==> src/rtl/uvmt_clk_st_clk_sched.sv <==
// Command-driven clock scheduler: derives a glitch-free divided clock (clk_o)
// from the reference clock under START / STOP / SET_HALF control.
module uvmt_clk_st_clk_sched #(
  parameter int DIV_W        = 8,
  parameter int DEFAULT_HALF = 4,
  parameter int CNT_W        = 16
) (
  input  logic             clk,
  input  logic             reset_n,
  input  logic             cmd_valid,
  output logic             cmd_ready,
  input  logic [1:0]       cmd_op,
  input  logic [DIV_W-1:0] cmd_half_per,
  output logic             clk_o,
  output logic             running,
  output logic             cmd_err,
  output logic [CNT_W-1:0] edge_cnt
);

  typedef enum logic [1:0] {
    IDLE,
    RUN,
    STOP_PEND
  } state_t;

  localparam logic [1:0]       OP_NOP   = 2'b00;
  localparam logic [1:0]       OP_START = 2'b01;
  localparam logic [1:0]       OP_STOP  = 2'b10;
  localparam logic [1:0]       OP_SET   = 2'b11;
  localparam logic [DIV_W-1:0] ONE_D    = DIV_W'(1);
  localparam logic [CNT_W-1:0] ONE_C    = CNT_W'(1);
  localparam logic [DIV_W-1:0] HALF_RST = DIV_W'(DEFAULT_HALF);

  state_t           state;
  state_t           next_state;
  logic [DIV_W-1:0] cnt;
  logic [DIV_W-1:0] half_q;
  logic [DIV_W-1:0] pend_val;
  logic             pend;

  logic accept;
  logic is_start;
  logic is_stop;
  logic is_set;
  logic is_nop;
  logic set_ok;
  logic illegal;
  logic tick;
  logic rise;
  logic fall;
  logic stop_now;

  assign accept   = cmd_valid && cmd_ready;
  assign is_nop   = accept && (cmd_op == OP_NOP);
  assign is_start = accept && (cmd_op == OP_START);
  assign is_stop  = accept && (cmd_op == OP_STOP);
  assign is_set   = accept && (cmd_op == OP_SET);
  assign set_ok   = is_set && (cmd_half_per != '0);
  assign illegal  = (is_stop && (state == IDLE))
                 || (is_start && (state != IDLE))
                 || (is_set && (cmd_half_per == '0));

  // A phase ends when the counter reaches half_q-1; a stop while low
  // pre-empts that edge so clk_o never starts a high phase it cannot finish.
  assign tick     = (state != IDLE) && (cnt == (half_q - ONE_D));
  assign rise     = tick && !clk_o;
  assign fall     = tick && clk_o;
  assign stop_now = (state == RUN) && is_stop && !clk_o;

  always_ff @(posedge clk or negedge reset_n) begin
    if (!reset_n) begin
      state <= IDLE;
    end else begin
      state <= next_state;
    end
  end

  always_comb begin
    next_state = state;
    case (state)
      IDLE: begin
        if (is_start) next_state = RUN;
      end
      RUN: begin
        if (is_stop) begin
          if (!clk_o || fall) next_state = IDLE;
          else                next_state = STOP_PEND;
        end
      end
      STOP_PEND: begin
        if (fall) next_state = IDLE;
      end
      default: next_state = IDLE;
    endcase
  end

  always_comb begin
    running   = (state != IDLE);
    cmd_ready = !pend && (state != STOP_PEND);
  end

  // Pending half-period loads only on a falling edge, so the new value
  // always starts with a fresh low phase.
  always_ff @(posedge clk or negedge reset_n) begin
    if (!reset_n) begin
      clk_o    <= 1'b0;
      cnt      <= '0;
      half_q   <= HALF_RST;
      pend     <= 1'b0;
      pend_val <= '0;
      edge_cnt <= '0;
      cmd_err  <= 1'b0;
    end else begin
      cmd_err <= illegal;
      if (state == IDLE) begin
        cnt <= '0;
        if (is_start) edge_cnt <= '0;
        if (set_ok) half_q <= cmd_half_per;
      end else if (stop_now) begin
        cnt <= '0;
      end else begin
        if (tick) begin
          cnt   <= '0;
          clk_o <= ~clk_o;
          if (rise && (edge_cnt != '1)) edge_cnt <= edge_cnt + ONE_C;
          if (fall && pend) begin
            half_q <= pend_val;
            pend   <= 1'b0;
          end
        end else begin
          cnt <= cnt + ONE_D;
        end
        if (set_ok) begin
          pend     <= 1'b1;
          pend_val <= cmd_half_per;
        end
      end
    end
  end

endmodule

==> config.mk <==
export PLATFORM = asap7
export DESIGN_NAME = uvmt_clk_st_clk_sched
export DESIGN_NICKNAME = d
export VERILOG_FILES = /design/src/rtl/uvmt_clk_st_clk_sched.sv
export SDC_FILE = /design/constraint.sdc
export NUM_CORES = 1
export LEC_CHECK = 0
export ABC_CLOCK_PERIOD_IN_PS = 350
export BUFFER_PORTS_ARGS = -buffer_cell BUFx2_ASAP7_75t_R
export CORE_AREA = 1 1 9.6 9.8
export CORNER = BC
export DETAILED_ROUTE_END_ITERATION = 6
export DIE_AREA = 0 0 10.6 10.8
export PLACE_DENSITY = 0.81
export SLEW_MARGIN = 20
export SYNTH_ARGS = -nofsm -noshare
export SYNTH_HDL_FRONTEND = slang
export SYNTH_SLANG_ARGS = --single-unit
==> constraint.sdc <==
# times in ps, capacitances in fF
create_clock -name clk -period 350 [get_ports clk]
set_input_delay 17.5 -clock clk [delete_from_list [all_inputs] [get_ports clk]]
set_output_delay 17.5 -clock clk [all_outputs]
set_load 1 [all_outputs]
==> run summary, run 1 <==
The flow ran to the end, and the final reports show no timing, DRC or antenna violations. The prevailing post-synth register cell was DFFASRHQNx1. Setup repair after global routing left no endpoint under its margin. The share of flip-flops with an asynchronous set or reset after synthesis came out at 1.00. The clock tree buffer depth came out at 2.

The post-synthesis area per instance was 0.139 um^2; the starting density of the core was 0.584. For this block, wires on M2 add up to 281 um. The number of synthesis warnings was 1; the number of instances resized during post-cts repair was 0. The antenna diode count was 0; the unique cell type count in the Yosys netlist was 37. The clock-pin transition on the worst setup and hold timing paths is 31 ps.

The M4 routed wirelength is 83 um, and the number of cell rows is 32. The critical path class was flop to flop. The worst relative slew slack was 0.508; the placed standard-cell area was 47.7 um^2. The total number of nets in the final design was 406; the clock sink total was 45. The largest single stage delay on the critical path is 64 ps.

Setup violations remaining at the end of the flow were counted as 0. Data on the critical path is required at its endpoint by 390 ps. The top cell type's share of synthesized area works out to 0.396. The detail-routed via count per cell is 7.10. The register area share after synthesis came out at 0.396.

For the final database, setup skew stands at 4.26 ps. The worst path needs 309 ps of the cycle, external delays included. Detailed placement finished with a half-perimeter wire length of 580 um. For the number of buffers inserted by post-CTS setup repair, the log shows 0. Arrival time of data at the critical path endpoint: 349 ps. The number of port buffers works out to 32.

The global-route usage over all layers is 0.0878, and the growth of design area from synthesis to finish is 14.9%. Summed over all instances, the cell type with the most area after synthesis is DFFASRHQNx1. The total overflow left after global routing is 0.

The combined area of all synthesized cells is 43.1 um^2. The post-cts hold buffer count is 13. Entering global routing, the biggest net connects 46 pins. The die is 10.6 um wide.

The congestion estimate from routability-driven global placement came to 0.551. The number of clock buffers added by TritonCTS is 5. The worst setup path is launched from a flop. At the pin with the least slew margin, the transition time is 158 ps. The later pin in the worst-skew pair is clocked with a latency of 41 ps.

Total power per unit cell area: 14700 mW/mm^2. Summed over all nets, wire length on M3 after detailed routing comes to 410 um. In this run the worst hold path is classified as input port to flop. The count of final max-slew check failures is 0, and the highest attainable clock frequency is 3230 MHz. The number of global-route vias before repair came out at 2970. The length of the first detailed-routing pass in iterations is 4. Among all cell types in the netlist, the one instantiated most often is DFFASRHQNx1.

For the number of endpoints with negative hold slack in the final report, the log shows 0. Traced cell by cell, the critical path runs through AND4x2 -> AND5x1 -> NOR3x1 -> OR5x2 -> OR5x1 -> AO221x1 -> AO22x1. The finished layout holds 458 standard cells, fillers aside. The full die area came out at 114 um^2.

Measured along the y axis, the die boundary spans 10.8 um. Ranked by instance count, the synthesized netlist is headed by DFFASRHQNx1 (45), INVx1 (34), NOR2x1 (23). The run gives 310 as the number of cells produced by synthesis. The cell at the root of the clock tree was BUFx2. The ratio of cells with drive above 1 in the final layout is 0.297.

The logs give 0 for the post-detailed-route count of antenna-violating nets and 73.7 um^2 for the floorplan core area. The tools report the final sum of negative setup slack as 0 ps. For this design, the slowest cell found on the critical path is DFFASRHQNx1. IR analysis of the VDD net gives a maximum drop of 3.83 mV. The ratio of final minimum period to clock period was 0.884; the highest net fanout along the worst path was 15. Kind of capture point of the worst setup path: a flop. The deepest level of the CTS H-tree came out at 2. Yosys attributes the largest share of cell area to DFFASRHQNx1 (40%), NOR2x1 (4.7%), OR3x1 (4.1%). Dividing the detail-routed wire length by the instance count gives 1.74 um. The detailed-route DRC error count came out at 0. 33 I/O pins were placed. The instance count after placement with tap cells included was 434; the number of violations of the max-capacitance limit was 0. TritonCTS built the clock tree.

The total of flip-flops plus latches after synthesis is 45. The final layout contains routed wiring with a total length of 796 um. In this run, the number of DRC markers left after iteration 0 of detailed routing was 66.

For this design the static power due to leakage is 24.0 nW. The cell area after layout is 49.5 um^2. The first global-routing pass estimated 1.31 mm of wire. The final route contains 3252 vias.
-- state kept, by name, indices dropped and copies added, names as in the netlist --
register	flops
clk_o	1
cmd_err	1
cnt	8
edge_cnt	16
half_q	8
pend	1
pend_val	8
state	2
-- through the flow --
stage          power (mW)  hold slack, ps  worst slack (ps)  utilization
2_1_floorplan       0.602           -8.29              68.8            -
3_3_place_gp        0.628            35.6              48.9        0.647
3_5_place_dp        0.634            35.8              44.8        0.647
4_1_cts             0.728         0.00451              41.4        0.668
5_1_grt             0.755           0.678              34.9        0.671
6_report            0.728            2.42              40.6        0.671
-- area by class of cell --
| type | count | area (um^2) |
|---|---|---|
| well taps | 64 | 1.87 |
| inverters | 34 | 1.49 |
| fillers | 426 | 24.3 |
| tie cells | 45 | 1.97 |
| clock buffers | 6 | 0.437 |
| repair buffers | 49 | 3.59 |
| multi-input cells | 213 | 22.9 |
| clock inverters | 2 | 0.175 |
| flip-flops and latches | 45 | 17.1 |
-- metal layers --
metal | GRT usage | share of wire | vias up
M2 | 0.201 | 0.35 | 1775
M4 | 0.0232 | 0.10 | 25
M5 | 0.0181 | 0.026 | 0
M1 | - | - | 1227
M7 | 0 | 0 | -
M3 | 0.185 | 0.52 | 225
M6 | 0 | 0 | 0
-- critical path, delay by kind of cell, from the launching register on --
kind	cells	cell delay (ps)
AND/OR/NAND/NOR	5	201
flip-flops	1	64
AO/OA/AOI/OAI	2	40
-- path summary, 6_finish.rpt --
path | startpoint | end | slack, ps | cells past startpoint
worst max-delay path | half_q[1] | edge_cnt[10] | 41 | 7
min in group asynchronous | reset_n | edge_cnt[12] | 5 | 2
worst max register to register | half_q[1] | edge_cnt[10] | 41 | 7
worst min register to register | half_q[3] | half_q[3] | 44 | 1
max in group asynchronous | reset_n | half_q[2] | 273 | 2
worst min-delay path | cmd_half_per[7] | pend_val[7] | 2 | 3
-- report_power, final --
part           internal [mW]  switching [mW]  total, mW  leakage [nW]
Sequential             0.235          0.0813      0.317          4.93
Clock                 0.0271          0.0658     0.0929         0.391
Combinational          0.163           0.156      0.319          18.7
-- cell families (layout without fill, tap and decap cells) --
logic type             count (synthesis)  after routing  share of synthesized area
AND/OR/NAND/NOR                      131            131                      0.296
AO/OA/AOI/OAI                         73             73                      0.202
buffers and inverters                 51             91                     0.0715
flip-flops                            45             45                      0.396
XOR/XNOR                               9              9                     0.0335
other                                  1             45                    0.00102
-- cell usage in the layout (no fill, tap or decap), types with 8 or more instances in the layout --
master / synthesis / layout
AND2x2: 11 / 11
AND3x1: 17 / 17
AO21x1: 15 / 15
AO22x1: 11 / 11
AOI21x1: 11 / 11
BUFx2: 9 / 54
DFFASRHQNx1: 45 / 45
INVx1: 34 / 34
NAND2x1: 16 / 16
NOR2x1: 23 / 23
OA211x2: 13 / 13
OR2x2: 11 / 11
OR3x1: 20 / 20
OR4x1: 8 / 8
TIEHIx1: 1 / 45
No activity file was read; power rests on OpenSTA's default activity.
==> run 2: changes to the inputs <==
PLACE_DENSITY = 0.92   (was 0.81)
==> run summary, run 2 (same netlist as run 1, synthesis figures left out) <==
Full die area: 114 um^2 (unchanged). The detail-routed via count per cell was 7.08 (was 7.10). The number of port buffers was 32 (unchanged). For the starting density of the core, the log shows 0.584 (unchanged). The tools report the worst setup slack after layout as 37.3 ps (was 40.6 ps). The flow ran to the end, and the final reports show no timing, DRC or antenna violations.

The tools report the floorplan core area as 73.7 um^2 (unchanged). The iteration-0 DRC count of the detailed router came out at 96 (was 66). The endpoint of the worst register-to-register path was edge_cnt[10] (unchanged). Routed wirelength normalized by instance count: 1.74 um (about the same). The tools report the highest attainable clock frequency as 3200 MHz (was 3230 MHz).

The total buffers and inverters traversed by the critical path was 0 (unchanged); the arrival time of data at the critical path endpoint was 353 ps (was 349 ps). The critical path data required time is 390 ps (about the same), and the placed standard-cell area is 47.7 um^2 (unchanged). The half-perimeter wire length after placement was 569 um (was 580 um). The run gives 3.64 mV (was 3.83 mV) as the maximum resistive drop on vdd. The largest net degree at the start of global routing was 46 (unchanged). The length in cells of the worst reg-to-reg path is 7 (unchanged), and the total number of nets in the final design is 404 (was 406). The detailed-route via count is 3223 (was 3252). The final global-route overflow total came out at 0 (unchanged). The run gives 2 (unchanged) as the deepest level of the CTS H-tree. Category of the worst setup path launch point: a flop (unchanged). The multi-input gate area in the final layout was 22.9 um^2 (unchanged); the number of cell rows was 32 (unchanged).

The post-route minimum period is 313 ps (was 309 ps). For the pre-CTS setup slack, the log shows 43.5 ps (was 44.8 ps). The number of flip-flops under the largest register name came out at 16 (unchanged). The critical path class is flop to flop (unchanged). The tools report the cell at the root of the clock tree as BUFx2 (unchanged).

The tools report the length of the first detailed-routing pass in iterations as 4 (unchanged). Endpoint of the worst hold path: pend_val[3] (was pend_val[7]). The tools report the detailed-route wire length as 791 um (was 796 um). The ratio of cells with drive above 1 in the final layout is 0.292 (was 0.297), and the number of instances on the worst hold path is 3 (unchanged). The logs give 1.95 ps (was 2.42 ps) for the worst hold slack after final layout and 740 uW (was 728 uW) for the overall power after layout. The final sum of negative setup slack is 0 ps (unchanged), and the placer's final routability congestion estimate is 0.558 (was 0.551).

Number of endpoints with negative hold slack in the final report: 0 (unchanged). For the standby leakage power, the log shows 24.0 nW (about the same). The launch instance of the worst min-delay path was cmd_half_per[3] (was cmd_half_per[7]).

The M3 routing resource usage after global routing came out at 0.178 (was 0.185). The detailed-route DRC error count came out at 0 (unchanged). The later-pin clock latency in the skew report came out at 42 ps (was 41 ps). Number of setup violations in the final report: 0 (unchanged). The setup slack on the worst flop-to-flop path was 37 ps (was 41 ps). The global-route usage over all layers was 0.0849 (was 0.0878); the instance count after placement with tap cells included was 434 (unchanged). The cell family with the largest share of critical-path delay was simple AND/OR/NAND/NOR gates (unchanged).

The die outline width came out at 10.6 um (unchanged). The kind of path behind the tightest hold check was input port to flop (unchanged). The tools report the worst-case clock skew as 4.50 ps (was 4.26 ps). The tools report the area of all sequential standard cells as 17.1 um^2 (unchanged). The layer carrying the most global-route usage was M2 (unchanged). The total of fill cells in the finished design is 357 (was 426), and the longest individual stage delay on the worst path is 64 ps (about the same).

For the end-of-flow core utilization, the log shows 0.670 (was 0.671). The number of placed I/O pins is 33 (unchanged), and the number of buffers created by CTS is 5 (unchanged). Register ranked first by flip-flop count: edge_cnt (unchanged).

The clock-pin transition on the worst setup and hold timing paths works out to 29 ps (was 31 ps). Most used cells in the layout excluding fill and tap cells: BUFx2 (51), DFFASRHQNx1 (45), TIEHIx1 (45), INVx1 (34), NOR2x1 (23) (was BUFx2 (54), DFFASRHQNx1 (45), TIEHIx1 (45), INVx1 (34), NOR2x1 (23)). First-pass GRT wire length: 1.27 mm (was 1.31 mm). Cell Chain, Critical Path: AND4x2 -> AND5x1 -> NOR3x1 -> OR5x2 -> OR5x1 -> AO221x1 -> AO22x1 (unchanged).

The post-detailed-route count of antenna-violating nets is 0 (unchanged). The tools report the clock sink total as 45 (unchanged). The tools report the routing usage on M2 as 0.193 (was 0.201). The logs give 8 (was 13) for the post-cts hold buffer count and 49.4 um^2 (was 49.5 um^2) for the cell area after layout. The logs give 2 (unchanged) for the clock tree buffer depth and 0 (unchanged) for the number of buffers inserted by post-CTS setup repair. The vertical die dimension was 10.8 um (unchanged); the measured slew at the worst slew-check pin was 154 ps (was 158 ps). Growth of design area from synthesis to finish: 14.7% (was 14.9%). The reg-to-reg startpoint is half_q[1] (unchanged). The number of instances resized during post-cts repair is 0 (unchanged), and the ratio of final minimum period to clock period is 0.893 (was 0.884).

TritonCTS built the clock tree. The number of global-route vias before repair was 2861 (was 2970). The antenna diode count came out at 0 (unchanged).

Slowest cell on the critical path: DFFASRHQNx1 (unchanged). Worst relative slew slack: 0.518 (was 0.508). The kind of capture point of the worst setup path was a flop (unchanged). The most common cell after layout, fill and taps aside was BUFx2 (unchanged). The highest net fanout along the worst path is 15 (unchanged), and the count of final max-slew check failures is 0 (unchanged). The run gives 0 (unchanged) as the number of violations of the max-capacitance limit. Setup repair after global routing left no endpoint under its margin.

For the number of standard cells in the final layout excluding fillers, the log shows 455 (was 458). M4 capacity usage during global routing: 0.0185 (was 0.0232). Total power per unit cell area: 15000 mW/mm^2 (was 14700 mW/mm^2).
## run 2: cell types whose count changed in the layout (fill, tap and decap cells not counted), sizes merged
| cell | previous run | this run |
|---|---|---|
| INV | 36 | 35 |
| BUF | 55 | 53 |
## run 2: worst max-delay path by stage
stage | start | end | slack [ps] | cells past startpoint
6_report | half_q[1] | edge_cnt[10] | 37 | 7
5_1_grt | half_q[1] | edge_cnt[3] | 31 | 7
3_5_place_dp | half_q[1] | edge_cnt[10] | 44 | 7
2_1_floorplan | half_q[0] | edge_cnt[9] | 69 | 10
4_1_cts | half_q[1] | edge_cnt[10] | 39 | 7
3_3_place_gp | half_q[1] | edge_cnt[10] | 49 | 7
## run 2: power breakdown
group	switching [mW]	internal (mW)	leakage [nW]	total (mW)
registers	0.0813	0.235	4.93	0.317
logic	0.158	0.162	18.6	0.320
clock network	0.0623	0.0404	0.495	0.103
total	0.301	0.438	24.0	0.740
## run 2: routing by layer
metal	routed length [um]	vias up
M3	410	223
M2	277	1742
M4	76	36
M1	-	1222
M5	28	0
M6	0	0
M7	0	-
## run 2: area by class of cell
type / count / share of cell area
Timing Repair Buffer: 47 / 0.0697
Clock inverter: 1 / 0.00148
Multi-Input combinational cell: 213 / 0.463
Inverter: 34 / 0.0301
Tie cell: 45 / 0.0399
Tap cell: 64 / 0.0378
Sequential cell: 45 / 0.346
Clock buffer: 6 / 0.0121
## run 2: tightest hold or removal path: cells and delay by family
family	cells	cell delay, ps
compound gates	1	16
buf+inv	2	24
==> run 3: changes to the inputs <==
--- a/config.mk
+++ b/config.mk
@@ -9,7 +9,7 @@
 export BUFFER_PORTS_ARGS = -buffer_cell BUFx2_ASAP7_75t_R
-export CORE_AREA = 1 1 9.6 9.8
+export CORE_AREA = 1 1 8.5 16
 export CORNER = BC
 export DETAILED_ROUTE_END_ITERATION = 6
-export DIE_AREA = 0 0 10.6 10.8
-export PLACE_DENSITY = 0.92
+export DIE_AREA = 0 0 9.5 17
+export PLACE_DENSITY = 0.7
 export SLEW_MARGIN = 20
--- a/constraint.sdc
+++ b/constraint.sdc
@@ -4,2 +4,2 @@
 set_output_delay 17.5 -clock clk [all_outputs]
-set_load 1 [all_outputs]
+set_load 5 [all_outputs]
==> run summary, run 3 (same netlist as run 1, synthesis figures left out) <==
The run finished with clean final reports. The tools report the deepest level of the CTS H-tree as 2 (unchanged). The tools report the combinational fraction of design power as 0.451 (was 0.433). The half-perimeter wire length after placement was 711 um (was 569 um); the vertical die dimension was 17 um (was 10.8 um). Endpoint of the worst register-to-register path: edge_cnt[10] (unchanged). Top metal layer carrying routed signals: M5 (unchanged). The maximum resistive drop on vdd was 2.97 mV (was 3.64 mV); the arrival time of data at the critical path endpoint was 353 ps (about the same).

The floorplan core area is 111 um^2 (was 73.7 um^2). The clock tree buffer depth is 2 (unchanged). The switching power was 337 uW (was 301 uW). The logs give 0.503 (was 0.518) for the worst relative slew slack and 454 uW (was 438 uW) for the internal power consumption. The logs give 60 um (was 76 um) for the M4 routed wirelength and 24.3 nW (was 24.0 nW) for the standby leakage power. The measured slew at the worst slew-check pin works out to 159 ps (was 154 ps).

Length in cells of the worst reg-to-reg path: 7 (unchanged). The tools report the later-pin clock latency in the skew report as 45 ps (was 42 ps). The number of port buffers was 32 (unchanged).

The tools report the number of global-route vias before repair as 3104 (was 2861). The ratio of cells with drive above 1 in the final layout is 0.297 (was 0.292). Critical path class: flop to flop (unchanged). The clock-pin transition on the worst setup and hold timing paths was 23 ps (was 29 ps); the post-cts hold buffer count was 11 (was 8). The routed wirelength normalized by instance count was 1.90 um (was 1.74 um). The tools report the starting density of the core as 0.389 (was 0.584).

The logs give 0.0744 (was 0.0849) for the global-route usage over all layers and 0 (unchanged) for the final global-route overflow total. The tools report the category of the worst setup path launch point as a flop (unchanged). The tools report the first-pass GRT wire length as 1.51 mm (was 1.27 mm). The proportion of power drawn by flip-flops and latches came out at 0.397 (was 0.428). The number of instances on the worst hold path was 3 (unchanged); the clock network fraction of total power was 0.151 (was 0.139). The setup slack on the worst flop-to-flop path was 36 ps (was 37 ps); the critical path data required time was 390 ps (about the same). The most common cell after layout, fill and taps aside is BUFx2 (unchanged).

The post-route minimum period is 314 ps (was 313 ps). The register ranked first by flip-flop count was edge_cnt (unchanged). The number of instances resized during post-cts repair came out at 0 (unchanged). The post-detailed-route count of antenna-violating nets is 0 (unchanged), and the detailed-route via count is 3254 (was 3223). The worst-case clock skew is 3.96 ps (was 4.50 ps), and the antenna diode count is 0 (unchanged). Number of setup violations in the final report: 0 (unchanged). Number of placed I/O pins: 33 (unchanged). Growth of design area from synthesis to finish: 18.6% (was 14.7%). The kind of path behind the tightest hold check was input port to flop (unchanged).

The number of flip-flops under the largest register name works out to 16 (unchanged). The run gives 0 (unchanged) as the detailed-route DRC error count. The clock sink total came out at 45 (unchanged).

Reg-to-reg startpoint: half_q[0] (was half_q[1]). The run gives 0.537 (was 0.558) as the placer's final routability congestion estimate. Kind of capture point of the worst setup path: a flop (unchanged). The endpoint of the worst hold path is pend_val[3] (unchanged). TritonCTS built the clock tree.

The number of violations of the max-capacitance limit was 0 (unchanged). The length of the first detailed-routing pass in iterations came out at 4 (unchanged). Setup repair after global routing left no endpoint under its margin. The highest net fanout along the worst path was 15 (unchanged); the total of fill cells in the finished design was 571 (was 357). The detail-routed via count per cell was 6.46 (was 7.08); the full die area was 162 um^2 (was 114 um^2). The logs give 0.233 ps (was 1.95 ps) for the worst hold slack after final layout and 0 ps (unchanged) for the final sum of negative setup slack.

Number of cell rows: 55 (was 32). The wire length on M3 is 603 um (was 410 um). The total number of nets in the final design was 406 (was 404).

Cell area after layout: 51.1 um^2 (was 49.4 um^2). The wire length the detailed router placed on M2 is 264 um (was 277 um), and the detailed-route wire length is 960 um (was 791 um). The number of endpoints with negative hold slack in the final report is 0 (unchanged). Launch instance of the worst min-delay path: cmd_half_per[3] (unchanged).

The switching share of power works out to 0.426 (was 0.407). Most used cells in the layout excluding fill and tap cells: BUFx2 (46), DFFASRHQNx1 (45), TIEHIx1 (45), INVx1 (34), NOR2x1 (23) (was BUFx2 (51), DFFASRHQNx1 (45), TIEHIx1 (45), INVx1 (34), NOR2x1 (23)). The ratio of final minimum period to clock period was 0.896 (was 0.893). Largest net degree at the start of global routing: 46 (unchanged). The placed standard-cell area was 49.2 um^2 (was 47.7 um^2). The tools report the iteration-0 DRC count of the detailed router as 84 (was 96). For the number of buffers created by CTS, the log shows 5 (unchanged).

The die outline width works out to 9.50 um (was 10.6 um). Cell at the root of the clock tree: BUFx4 (was BUFx2). The highest attainable clock frequency came out at 3190 MHz (was 3200 MHz).

Total power per unit cell area: 15500 mW/mm^2 (was 15000 mW/mm^2). For the number of buffers inserted by post-CTS setup repair, the log shows 0 (unchanged). For the count of final max-slew check failures, the log shows 0 (unchanged).
-- run 3: layout make-up --
cell class,instances,area [um^2],share of cell area
clock buffers,6,0.685,0.0134
inverters,34,1.49,0.0291
tie cells,45,1.97,0.0385
multi-input cells,213,22.9,0.448
clock inverters,2,0.160,0.00314
well taps,110,3.21,0.0628
repair buffers,49,3.62,0.0708
flip-flops and latches,45,17.1,0.334
-- run 3: stage by stage --
| step | cells | total power [mW] | utilization | setup slack, ps |
|---|---|---|---|---|
| after floorplan | 354 | 0.626 | - | 68.7 |
| after global placement | 482 | 0.666 | 0.445 | 50.3 |
| after detailed placement | 482 | 0.671 | 0.445 | 47.3 |
| after CTS | 501 | 0.790 | 0.459 | 43.0 |
| after global routing | 504 | 0.816 | 0.461 | 32.3 |
| final | 504 | 0.791 | 0.461 | 36.3 |
-- run 3: metal layers --
metal | up-vias | track usage
M7 | - | 0
M3 | 164 | 0.193
M2 | 1834 | 0.123
M5 | 0 | 0.0237
M1 | 1227 | -
M4 | 29 | 0.0124
M6 | 0 | 0
-- run 3: power by group through the flow --
stage               clock (mW)  sequential [mW]  combinational (mW)
floorplan                    0            0.288               0.337
global placement             0            0.319               0.347
detailed placement           0            0.320               0.351
CTS                      0.120            0.315               0.356
global route             0.125            0.320               0.372
finish                   0.120            0.314               0.357
-- run 3: worst max-delay path: stages, from the launching register on --
cell and delay, ps:
DFFASRHQNx1 62, AND4x2 46, NOR3x1 19, OR5x1 37
OR5x2 53, OR5x1 42, AO221x1 22, AO22x1 19
-- run 3: worst max path at each step --
| stage | start | end | slack, ps |
|---|---|---|---|
| 3_3_place_gp | half_q[0] | edge_cnt[10] | 50 |
| 4_1_cts | half_q[0] | edge_cnt[10] | 43 |
| 5_1_grt | half_q[0] | edge_cnt[10] | 32 |
| 2_1_floorplan | half_q[0] | edge_cnt[9] | 69 |
| 6_report | half_q[0] | edge_cnt[10] | 36 |
| 3_5_place_dp | half_q[0] | edge_cnt[10] | 47 |
